**config.mk**
```make
export PLATFORM = ihp-sg13g2
export DESIGN_NAME = tick_scheduler
export DESIGN_NICKNAME = d
export VERILOG_FILES = /design/src/rtl/tick_sched_pkg.sv /design/src/rtl/tick_rr_arbiter.sv /design/src/rtl/tick_scheduler.sv
export SDC_FILE = /design/constraint.sdc
export NUM_CORES = 1
export LEC_CHECK = 0
export ABC_AREA = 1
export ABC_CLOCK_PERIOD_IN_PS = 1500
export BUFFER_PORTS_ARGS = -buffer_cell sg13g2_buf_1
export CORE_AREA = 30 30 152 155
export CTS_CLUSTER_DIAMETER = 120
export DETAILED_ROUTE_END_ITERATION = 16
export DIE_AREA = 0 0 182 185
export PLACE_DENSITY = 0.77
export SYNTH_ARGS = -nofsm -noshare
export SYNTH_HDL_FRONTEND = slang
export SYNTH_SLANG_ARGS = --single-unit
```
**constraint.sdc**
```tcl
create_clock -name inclk -period 1.5 [get_ports inclk]
set_input_delay 0.075 -clock inclk [delete_from_list [all_inputs] [get_ports inclk]]
set_output_delay 0.075 -clock inclk [all_outputs]
set_load 0.005 [all_outputs]
```
**src/rtl/tick_sched_pkg.sv**
```systemverilog
// Shared constants, channel-index width helper and FSM state type for the tick scheduler.
// Latency: none (declarations only).
// Backpressure: not applicable.
package tick_sched_pkg;

  localparam int NUM_CH_DEF = 4;
  localparam int CNT_W_DEF  = 8;

  // Channel index width; never below one bit so a 2-channel build still has a select.
  function automatic int calc_ch_w(input int n);
    if (n <= 2) return 1;
    return $clog2(n);
  endfunction

  typedef enum logic {
    IDLE  = 1'b0,
    OFFER = 1'b1
  } state_t;

endpackage

```
**src/rtl/tick_rr_arbiter.sv**
```systemverilog
// Round-robin pick of one pending channel, searching upward from last_grant+1 with wrap.
// Latency: purely combinational.
// Backpressure: none; the caller decides when a grant is consumed.
module tick_rr_arbiter #(
  parameter int NUM_CH = 4,
  parameter int CH_W   = 2
) (
  input  logic [NUM_CH-1:0] req,
  input  logic [CH_W-1:0]   last_grant,
  output logic              any,
  output logic [CH_W-1:0]   grant
);

  logic [CH_W-1:0] idx;

  // Walk channels in rotated order; the first requester found wins.
  always_comb begin
    any   = 1'b0;
    grant = '0;
    idx   = '0;
    for (int i = 1; i <= NUM_CH; i++) begin
      idx = CH_W'((int'(last_grant) + i) % NUM_CH);
      if (!any && req[idx]) begin
        any   = 1'b1;
        grant = idx;
      end
    end
  end

endmodule

```
**src/rtl/tick_scheduler.sv**
```systemverilog
// Per-channel periodic expiry counters feeding a round-robin valid/ready fire port.
// Latency: expiry on tick at cycle t -> pending at t+1 -> fire_valid at t+2 when idle.
// Backpressure: offer held stable until fire_ready; repeat expiries flagged in overrun
// (overrun tracking present only when TICK_SCHED_OVERRUN_EN is defined).
module tick_scheduler
  import tick_sched_pkg::*;
#(
  parameter int  NUM_CH = NUM_CH_DEF,
  parameter int  CNT_W  = CNT_W_DEF,
  localparam int CH_W   = calc_ch_w(NUM_CH)
) (
  input  logic              inclk,
  input  logic              rst,
  input  logic              tick_in,
  input  logic              cfg_we,
  input  logic [CH_W-1:0]   cfg_ch,
  input  logic [CNT_W-1:0]  cfg_period,
  output logic              fire_valid,
  output logic [CH_W-1:0]   fire_ch,
  input  logic              fire_ready,
  output logic [NUM_CH-1:0] pending,
  output logic [NUM_CH-1:0] overrun,
  input  logic [NUM_CH-1:0] overrun_clr
);

  logic [CNT_W-1:0]  period_q  [NUM_CH];
  logic [CNT_W-1:0]  counter_q [NUM_CH];
  logic [NUM_CH-1:0] pending_q, pending_d;
  logic [NUM_CH-1:0] cfg_hit, expire, hs_clr;

  state_t            state_q, state_d;
  logic [CH_W-1:0]   fire_ch_q, fire_ch_d;
  logic [CH_W-1:0]   last_grant_q, last_grant_d;
  logic              arb_any;
  logic [CH_W-1:0]   arb_grant;
  logic              handshake;

  assign handshake  = (state_q == OFFER) && fire_ready;
  assign fire_valid = (state_q == OFFER);
  assign fire_ch    = fire_ch_q;
  assign pending    = pending_q;

  // Per-channel event decode: config hits mask same-cycle ticks; a new expiry beats the handshake clear.
  always_comb begin
    cfg_hit   = '0;
    expire    = '0;
    hs_clr    = '0;
    pending_d = pending_q;
    for (int i = 0; i < NUM_CH; i++) begin
      cfg_hit[i] = cfg_we && (cfg_ch == CH_W'(i));
      expire[i]  = tick_in && !cfg_hit[i] && (period_q[i] != '0) && (counter_q[i] == CNT_W'(1));
      hs_clr[i]  = handshake && (fire_ch_q == CH_W'(i));
      if (cfg_hit[i])
        pending_d[i] = 1'b0;
      else if (expire[i])
        pending_d[i] = 1'b1;
      else if (hs_clr[i])
        pending_d[i] = 1'b0;
    end
  end

  // Period registers and down-counters; reload at 1 so the counter never wraps.
  always_ff @(posedge inclk or posedge rst) begin
    if (rst) begin
      for (int i = 0; i < NUM_CH; i++) begin
        period_q[i]  <= '0;
        counter_q[i] <= '0;
      end
    end else begin
      for (int i = 0; i < NUM_CH; i++) begin
        if (cfg_hit[i]) begin
          period_q[i]  <= cfg_period;
          counter_q[i] <= cfg_period;
        end else if (tick_in && (period_q[i] != '0)) begin
          if (counter_q[i] > CNT_W'(1))
            counter_q[i] <= counter_q[i] - CNT_W'(1);
          else if (counter_q[i] == CNT_W'(1))
            counter_q[i] <= period_q[i];
        end
      end
    end
  end

  // Pending request flags.
  always_ff @(posedge inclk or posedge rst) begin
    if (rst)
      pending_q <= '0;
    else
      pending_q <= pending_d;
  end

`ifdef TICK_SCHED_OVERRUN_EN
  logic [NUM_CH-1:0] overrun_q;
  logic [NUM_CH-1:0] overrun_set;

  // An expiry landing on a still-pending channel is lost, unless that request is being accepted right now.
  assign overrun_set = expire & pending_q & ~hs_clr;
  assign overrun     = overrun_q;

  // Sticky lost-expiry flags; a same-cycle set beats the write-1-to-clear.
  always_ff @(posedge inclk or posedge rst) begin
    if (rst)
      overrun_q <= '0;
    else
      overrun_q <= (overrun_q & ~overrun_clr) | overrun_set;
  end
`else
  logic unused_overrun_clr;

  assign unused_overrun_clr = ^overrun_clr;
  assign overrun            = '0;
`endif

  tick_rr_arbiter #(
    .NUM_CH (NUM_CH),
    .CH_W   (CH_W)
  ) u_arb (
    .req        (pending_q),
    .last_grant (last_grant_q),
    .any        (arb_any),
    .grant      (arb_grant)
  );

  // Offer FSM state, latched channel and round-robin pointer.
  always_ff @(posedge inclk or posedge rst) begin
    if (rst) begin
      state_q      <= IDLE;
      fire_ch_q    <= '0;
      last_grant_q <= CH_W'(NUM_CH - 1);
    end else begin
      state_q      <= state_d;
      fire_ch_q    <= fire_ch_d;
      last_grant_q <= last_grant_d;
    end
  end

  // Next-state: latch a grant when idle, hold it until the consumer accepts.
  always_comb begin
    state_d      = state_q;
    fire_ch_d    = fire_ch_q;
    last_grant_d = last_grant_q;
    case (state_q)
      IDLE: begin
        if (arb_any) begin
          state_d   = OFFER;
          fire_ch_d = arb_grant;
        end
      end
      OFFER: begin
        if (fire_ready) begin
          state_d      = IDLE;
          last_grant_d = fire_ch_q;
        end
      end
      default: state_d = IDLE;
    endcase
  end

endmodule

```
==> flow_summary.json, run 1 <==
{
  "outcome": "finished with violations",
  "violations": "fanout limit",
  "ys_ff_latch": 73,
  "seq_area_frac_synth": 0.450,
  "vias_per_cell": 5.87,
  "p_int_w": 0.00533,
  "dp_cells": 639,
  "worst-setup-path-type": "flip-flop to flip-flop",
  "drive_gt1_frac": 0.0881,
  "slowest_stage": "dfrbpq_1",
  "wirelength_um": 14200,
  "metal4_usage": 0.00426,
  "setup-tns-final_ns": 0,
  "syn2layout_area_growth_pct": 9.72,
  "fin_skew_ns": 0.00423,
  "finalMaxSlewViolations": 0,
  "clock_latency_ns": 0.33,
  "drv_cap": 0,
  "fin_crit_ns": 1.19,
  "drt_iter0_drc": 322,
  "cts_resized": 0,
  "yosys.area.top_type_share": 0.450,
  "drt-pass1-iter-count": 4,
  "drv_fanout": 1,
  "grt_pass1_vias": 3865,
  "cp_max_fo": 8,
  "use_metal2": 0.157,
  "final_cell_mix": "131 x nand2_1, 112 x nor2_1, 73 x dfrbpq_1",
  "combPwrFrac": 0.310,
  "root_buffer": "buf_4",
  "wire_per_inst_um": 21.2,
  "initial_core_util": 0.525,
  "worstPathCellList": "nor2_1 > nand2_1 > inv_2 > nand3_1 > nand2_2 > nand2_2 > buf_1 > nor2_1 > nor2_1 > nand2_1",
  "whs_ns": 0.0490,
  "grt.total_usage": 0.0584,
  "synthesis.area_mm2": 0.00795,
  "cts_sinks": 73,
  "cp-start-kind": "flip-flop",
  "worst_pin_slew_ns": 0.282,
  "crit_cells": 10,
  "synth_area_leaders": "dfrbpq_1 45%, nand2_1 12%, nor2_1 10%",
  "max_stage_delay_ns": 0.21,
  "final_antenna_net_count": 0,
  "relSlewSlack": 0.888,
  "drc_errors": 0,
  "final_hold_viol_count": 0,
  "cts_tree": "built",
  "dr_total_vias": 3934,
  "layout_commonest_cell": "nand2_1",
  "switching_share": 0.296,
  "tap_cells": 0,
  "fin_area_mm2": 0.00873,
  "p_sw_w": 0.00224,
  "ys_types": 31,
  "reg2reg_depth": 10,
  "core-area_mm2": 0.0151,
  "dieHeight_um": 185,
  "critPathArrivalTime_ns": 1.40,
  "path_buf_inv": 2,
  "post-route-period-util": 0.792,
  "hold_depth": 3,
  "cpMostUsedCell": "nor2_1",
  "avgSynthCellArea_um2": 13.2,
  "p_clk_frac": 0.178,
  "die_w_um": 182,
  "die-area_mm2": 0.0337,
  "layout.nets": 684,
  "antenna_found_initial": 0,
  "critPathTopFamily": "simple AND/OR/NAND/NOR gates",
  "busiest_layer": "Metal2",
  "antenna_cells": 0,
  "power_density_mw_per_mm2": 867,
  "hpwl_um": 11100,
  "overflow": 0,
  "portBuffers": 21,
  "peakVddDrop_uv": 13000,
  "path_clk_slew_ns": 0.03,
  "grt_max_degree": 17,
  "synth_largest_area_cell": "dfrbpq_1",
  "numCtsBuffers": 17,
  "leakage_nw": 442,
  "stdcell_count": 670,
  "pwr-share-seq": 0.512,
  "io_pins": 30,
  "fillers": 857,
  "critPathRequiredTime_ns": 1.71,
  "yosysWarnings": 1,
  "max_freq_mhz": 841,
  "rsz0062_at_grt": "no",
  "post_dp_cell_area_mm2": 0.00818,
  "cts_max_level": 4,
  "fin_util": 0.576,
  "min_path_type": "primary input to flip-flop",
  "grt_pass1_wl_um": 23100,
  "finalSetupViolCount": 0,
  "cp-end-kind": "flip-flop",
  "rows": 33,
  "syn_inst": 602,
  "grt_use_metal3": 0.0818,
  "gp_congestion": 0.492,
  "clk_path_buf_depth": 2
}
## routing by layer
metal,up-vias,wire length (um)
Metal1,2069,-
Metal2,1757,7780
Metal3,106,5750
Metal4,2,672
Metal5,-,9
## registers in the layout, indices dropped and copies added (netlist names)
register      flops
counter_q        32
fire_ch           2
fire_valid        1
last_grant_q      2
pending           4
period_q         32
## cell families after synthesis
group           count (synthesis)  share of synthesized area
simple gates                  350                      0.354
buf+inv                        85                     0.0703
compound gates                 81                      0.103
flops                          73                      0.450
xor+xnor                       12                     0.0219
other cells                     1                   0.000912
## worst register-to-register path, stage delays in order, from the launching register on
cell,delay [ns]
dfrbpq_1,0.21
nor2_1,0.06
nand2_1,0.07
inv_2,0.04
nand3_1,0.18
nand2_2,0.10
nand2_2,0.07
buf_1,0.16
nor2_1,0.09
nor2_1,0.04
nand2_1,0.04
## path summary, 6_finish.rpt
path / start / endpoint / slack, ns
worst max-delay path: counter_q[10] / counter_q[12] / 0.31
max in group asynchronous: rst / period_q[25] / 1.01
worst min register to register: period_q[27] / period_q[27] / 0.31
worst max register to register: counter_q[10] / counter_q[12] / 0.31
worst min-delay path: cfg_period[6] / period_q[14] / 0.05
min in group asynchronous: rst / counter_q[6] / 0.16
## final cells by class
type,count,area [um^2],area share
timing repair buffer,56,472,0.0541
clock buffer,17,392,0.0449
inverter,70,408,0.0468
tie,4,29.0,0.00333
sequential,73,3580,0.410
multi-input combinational,443,3810,0.437
clock inverter,7,38.1,0.00437
## per-stage QoR
stage / setup slack, ns / total power [W]
floorplan: 0.562 / 0.00572
global placement: 0.357 / 0.00610
detailed placement: 0.332 / 0.00621
CTS: 0.322 / 0.00757
global route: 0.204 / 0.00801
finish: 0.311 / 0.00756
## cell usage after synthesis
cell,n
a21o_1,22
a21oi_1,19
a21oi_2,1
a22oi_1,1
and2_1,4
and3_1,1
buf_1,5
buf_2,7
buf_4,2
buf_8,1
dfrbpq_1,73
inv_1,60
inv_2,8
inv_4,2
nand2_1,131
nand2_2,13
nand2b_1,13
nand2b_2,1
nand3_1,45
nand3b_1,1
nand4_1,2
nor2_1,112
nor2_2,11
nor2b_1,11
nor2b_2,2
nor3_1,1
nor3_2,2
o21ai_1,38
tielo,1
xnor2_1,8
xor2_1,4
## power by group through the flow
| stage | registers (W) | logic, W | clock network, W |
|---|---|---|---|
| floorplan | 0.00378 | 0.00194 | 0 |
| global placement | 0.00388 | 0.00223 | 0 |
| detailed placement | 0.00390 | 0.00231 | 0 |
| CTS | 0.00388 | 0.00233 | 0.00136 |
| global route | 0.00394 | 0.00263 | 0.00144 |
| finish | 0.00388 | 0.00235 | 0.00134 |
## repair_timing
action | in CTS | in global routing
hold buffers | 6 | 1
endpoints found under the hold margin | 12 | 1
setup buffers | 0 | 0
No activity file was read; power rests on OpenSTA's default activity.
==> run 2: changes to the inputs <==
--- a/config.mk
+++ b/config.mk
@@ -6,7 +6,7 @@
 export NUM_CORES = 1
 export LEC_CHECK = 0
 export ABC_AREA = 1
-export ABC_CLOCK_PERIOD_IN_PS = 1500
+export ABC_CLOCK_PERIOD_IN_PS = 1000
 export BUFFER_PORTS_ARGS = -buffer_cell sg13g2_buf_1
 export CORE_AREA = 30 30 152 155
 export CTS_CLUSTER_DIAMETER = 120
==> constraint.sdc (replaced) <==
create_clock -name inclk -period 1 [get_ports inclk]
set_input_delay 0.05 -clock inclk [delete_from_list [all_inputs] [get_ports inclk]]
set_output_delay 0.05 -clock inclk [all_outputs]
set_load 0.005 [all_outputs]
==> flow_summary.json, run 2 (synthesis gave the netlist of run 1 again) <==
{
  "dr_total_vias": 4349,
  "violations": "fanout limit, setup timing",
  "wire_per_inst_um": 22.1,
  "drv_cap": 0,
  "grt_max_degree": 17,
  "metal2Wirelength_um": 9500,
  "overflow": 0,
  "hpwl_um": 11800,
  "cts_tree": "built",
  "rows": 33,
  "vias_per_cell": 5.87,
  "power.total_w": 0.0126,
  "layout.nets": 755,
  "tap_cells": 0,
  "wl_metal4_um": 759,
  "clk_path_buf_depth": 2,
  "rsz0062_at_grt": "yes",
  "leakage_nw": 404,
  "cts_max_level": 4,
  "relSlewSlack": 0.909,
  "cp_max_fo": 8,
  "syn2layout_area_growth_pct": 22.1,
  "die_w_um": 182,
  "clock_latency_ns": 0.33,
  "cts_sinks": 73,
  "antenna_cells": 0,
  "grt_pass1_vias": 4094,
  "finalSetupViolCount": 23,
  "critPathRequiredTime_ns": 1.21,
  "initial_core_util": 0.525,
  "drv_fanout": 1,
  "core-area_mm2": 0.0151,
  "final_cell_mix": "106 x nand2_1, 92 x buf_1, 83 x nor2_1",
  "layout_commonest_cell": "nand2_1",
  "drive_gt1_frac": 0.235,
  "cp-start-kind": "flip-flop",
  "die-area_mm2": 0.0337,
  "outcome": "finished with violations",
  "cp-end-kind": "flip-flop",
  "root_buffer": "buf_4",
  "fin_skew_ns": 0.00490,
  "wirelength_um": 16300,
  "worst_slack_ns": -0.0483,
  "dieHeight_um": 185,
  "setup-tns-final_ns": -0.410,
  "path_clk_slew_ns": 0.03,
  "drt_iter0_drc": 244,
  "final_antenna_net_count": 0,
  "post-route-period-util": 1.05,
  "numCtsBuffers": 17,
  "drt-pass1-iter-count": 5,
  "power_density_mw_per_mm2": 1300,
  "max_freq_mhz": 954,
  "finalMaxSlewViolations": 0,
  "peakVddDrop_uv": 25200,
  "drc_errors": 0,
  "grt.total_usage": 0.0634,
  "min_path_type": "primary input to flip-flop",
  "antenna_found_initial": 0,
  "worst-setup-path-type": "flip-flop to flip-flop",
  "final_hold_viol_count": 0,
  "portBuffers": 21,
  "worst_pin_slew_ns": 0.228,
  "fin_crit_ns": 1.05,
  "critPathArrivalTime_ns": 1.26,
  "gp_congestion": 0.482,
  "io_pins": 30,
  "grt_pass1_wl_um": 25200,
  "metal3_length_um": 6080
}
[run 2: changes by cell type in the layout (fill, tap and decap cells not counted), moves of 3 or more]
cell	delta
buf_1	+44
nor2_1	-29
nor2_2	+29
nand2_1	-25
nand2_2	+25
dfrbpq_1	-21
dfrbpq_2	+21
buf_2	+17
buf_8	+7
a21oi_1	-6
a21oi_2	+6
inv_1	-4
nor2b_1	-3
nor2b_2	+3
[run 2: worst max-delay path, cell delays in order (launching register included)]
cell      delay [ns]
dfrbpq_2        0.19
nor2_2          0.06
nand3_1         0.13
nor2b_2         0.11
o21ai_1         0.09
buf_4           0.12
buf_1           0.07
o21ai_1         0.08
nand2_1         0.06
nand2_1         0.04
[run 2: per-stage QoR]
| step | area (um^2) | std cells | setup WS, ns | hold slack, ns | util |
|---|---|---|---|---|---|
| 3_3_place_gp | 8520 | 677 | -0.00539 | 0.205 | 0.562 |
| 2_1_floorplan | 7980 | 605 | 0.0624 | 0.124 | - |
| 3_5_place_dp | 8520 | 677 | -0.0797 | 0.210 | 0.562 |
| 5_1_grt | 9710 | 741 | -0.131 | 0.00113 | 0.641 |
| 6_report | 9710 | 741 | -0.0483 | 0.0217 | 0.641 |
| 4_1_cts | 9250 | 721 | -0.0204 | 0.00287 | 0.610 |
[run 2: layout make-up]
| type | count | area (um^2) |
|---|---|---|
| fill | 770 | 5440 |
| multi-input combinational | 443 | 4060 |
| sequential | 73 | 3610 |
| timing repair buffer | 127 | 1160 |
| inverter | 70 | 423 |
| clock buffer | 17 | 392 |
| clock inverter | 7 | 38.1 |
| tie | 4 | 29.0 |
[run 2: metal layers]
layer   track usage  part of all wire  vias to the layer above
Metal1            -                 -                     2217
Metal4      0.00107             0.046                        0
Metal5            0                 0                        -
Metal2        0.179              0.58                     1995
Metal3       0.0849              0.37                      137
[run 2: worst paths after layout]
kind                          startpoint            end  slack, ns  cells past startpoint
min reg2reg                 period_q[28]   period_q[28]       0.31                      1
max reg2reg                counter_q[27]  counter_q[27]      -0.05                      9
min in group asynchronous            rst    period_q[7]       0.36                      3
max                        counter_q[27]  counter_q[27]      -0.05                      9
max in group asynchronous            rst   period_q[10]       0.27                      5
min                        cfg_period[7]   period_q[23]       0.02                      2
[run 2: what timing repair did]
action / 4_1_cts / 5_1_grt
pin swaps: 6 / 43
endpoints found under the setup margin: 24 / 36
resized for setup: 21 / 84
endpoints found under the hold margin: 16 / 0
setup buffers: 12 / 20
hold buffers: 8 / 0
[run 2: power breakdown]
group	total [W]	internal [W]	switching (W)
Combinational	0.00469	0.00212	0.00257
Clock	0.00203	0.00122	0.000804
Sequential	0.00588	0.00534	0.000541
Total	0.0126	0.00869	0.00392
==> run 3: changes to the inputs <==
--- a/config.mk
+++ b/config.mk
@@ -9,6 +9,7 @@
 export ABC_CLOCK_PERIOD_IN_PS = 1000
 export BUFFER_PORTS_ARGS = -buffer_cell sg13g2_buf_1
 export CORE_AREA = 30 30 152 155
+export CTS_BUF_LIST = sg13g2_buf_4 sg13g2_buf_8 sg13g2_buf_16
 export CTS_CLUSTER_DIAMETER = 120
 export DETAILED_ROUTE_END_ITERATION = 16
 export DIE_AREA = 0 0 182 185
==> flow_summary.json, run 3 (synthesis gave the netlist of run 1 again) <==
{
  "outcome": "finished with violations",
  "violations": "fanout limit, setup timing",
  "crit_path_start": "counter_q[21]",
  "die_w_um": 182,
  "final_antenna_net_count": 0,
  "antenna_cells": 0,
  "drv_fanout": 1,
  "rows": 33,
  "cpMostUsedCell": "a21oi_2",
  "dieHeight_um": 185,
  "root_buffer": "buf_4",
  "die-area_mm2": 0.0337,
  "grt_pass1_vias": 4163,
  "rsz0062_at_grt": "yes",
  "crit_end": "counter_q[22]",
  "worst_slack_ns": -0.0571,
  "overflow": 0,
  "io_pins": 30,
  "r2r_end": "counter_q[22]",
  "min_path_type": "primary input to flip-flop",
  "drc_errors": 0,
  "cts_tree": "built",
  "setup-tns-final_ns": -0.437,
  "reg2reg_depth": 8,
  "final_hold_viol_count": 0,
  "dp_cells": 677,
  "worst-setup-path-type": "flip-flop to flip-flop",
  "cts_max_level": 4,
  "layout.nets": 759,
  "cp-start-kind": "flip-flop",
  "tap_cells": 0,
  "peakVddDrop_uv": 29800,
  "clk_path_buf_depth": 2,
  "worst_pin_slew_ns": 0.331,
  "post-route-period-util": 1.06,
  "metal2Wirelength_um": 9680,
  "cp-end-kind": "flip-flop",
  "worstReg2RegStart": "counter_q[21]",
  "wirelength_um": 17000,
  "finalMaxSlewViolations": 0,
  "core-area_mm2": 0.0151,
  "drt-pass1-iter-count": 5,
  "syn2layout_area_growth_pct": 28.3,
  "power_density_mw_per_mm2": 1380,
  "numCtsBuffers": 17,
  "dr_total_vias": 4412,
  "cp_max_fo": 8,
  "drive_gt1_frac": 0.239,
  "wl_metal4_um": 961,
  "grt_max_degree": 17,
  "path_clk_slew_ns": 0.03,
  "metal3_length_um": 6350,
  "grt.total_usage": 0.0654,
  "vias_per_cell": 5.92,
  "gp_congestion": 0.482,
  "relSlewSlack": 0.868,
  "grt_pass1_wl_um": 25700,
  "leakage_nw": 390,
  "max_stage_delay_ns": 0.20,
  "max_freq_mhz": 946,
  "clock_latency_ns": 0.46,
  "hpwl_um": 11800,
  "layout_commonest_cell": "nand2_1",
  "wire_per_inst_um": 22.8,
  "initial_core_util": 0.525,
  "worstPathCellList": "inv_1 > nand3_1 > nor2_2 > nand2b_2 > a21oi_2 > buf_8 > a21oi_2 > nand2_1",
  "critPathRequiredTime_ns": 1.34,
  "final_cell_mix": "108 x nand2_1, 86 x buf_1, 82 x nor2_1",
  "finalSetupViolCount": 19,
  "fin_crit_ns": 1.06,
  "portBuffers": 21,
  "drv_cap": 0,
  "cts_sinks": 73,
  "drt_iter0_drc": 320,
  "fin_skew_ns": 0.00732,
  "rrSetupSlack_ns": -0.06,
  "antenna_found_initial": 0,
  "slowest_stage": "dfrbpq_1",
  "critPathArrivalTime_ns": 1.40,
  "stdcell_count": 745
}
## run 3: layer usage
| layer | global-route usage | share of wire | vias up |
|---|---|---|---|
| Metal1 | - | - | 2227 |
| Metal2 | 0.186 | 0.57 | 2012 |
| Metal3 | 0.0863 | 0.37 | 173 |
| Metal4 | 0.00227 | 0.057 | 0 |
| Metal5 | 0 | 0 | - |
## run 3: metrics by stage
| stage | power (W) | setup WS (ns) | cell area [um^2] | hold WS [ns] | util |
|---|---|---|---|---|---|
| 2_1_floorplan | 0.00858 | 0.0624 | 7980 | 0.124 | - |
| 3_3_place_gp | 0.00943 | -0.00539 | 8520 | 0.205 | 0.562 |
| 3_5_place_dp | 0.00961 | -0.0797 | 8520 | 0.210 | 0.562 |
| 4_1_cts | 0.0134 | -0.0207 | 9730 | 0.0910 | 0.642 |
| 5_1_grt | 0.0148 | -0.135 | 10200 | 0.0834 | 0.674 |
| 6_report | 0.0141 | -0.0571 | 10200 | 0.105 | 0.674 |
## run 3: layout make-up
cell class	count	area, um^2
inverters	70	430
flip-flops and latches	73	3610
repair buffers	131	1300
multi-input cells	443	4060
clock buffers	17	740
clock inverters	7	38.1
tie cells	4	29.0
fillers	721	4940
## run 3: how the worst min path moves through the flow
stage	depth (start not counted)	slack [ns]	end	from
2_1_floorplan	1	0.12	fire_valid	fire_ready
3_3_place_gp	2	0.21	fire_valid	fire_ready
3_5_place_dp	2	0.21	fire_valid	fire_ready
4_1_cts	3	0.09	fire_valid	fire_ready
5_1_grt	3	0.08	fire_valid	fire_ready
6_report	3	0.11	fire_valid	fire_ready
## run 3: repair_timing
item                                    4_1_cts  5_1_grt
gates cloned                                  0        0
pin swaps                                    10       39
endpoints found under the setup margin       27       35
hold endpoints to repair                     65        0
setup buffers                                13       17
hold buffers                                 15        0
resized for setup                            24       85
## run 3: worst max-delay path, delay by kind of cell, from the launching register on
| family | cells | cell delay, ns |
|---|---|---|
| buffers and inverters | 2 | 0.17 |
| AND/OR/NAND/NOR | 4 | 0.41 |
| AO/OA/AOI/OAI | 2 | 0.16 |
| flip-flops | 1 | 0.20 |
## run 3: where the power goes
part           internal [W]  switching [W]
clock               0.00246        0.00101
combinational       0.00215        0.00258
sequential          0.00534       0.000550
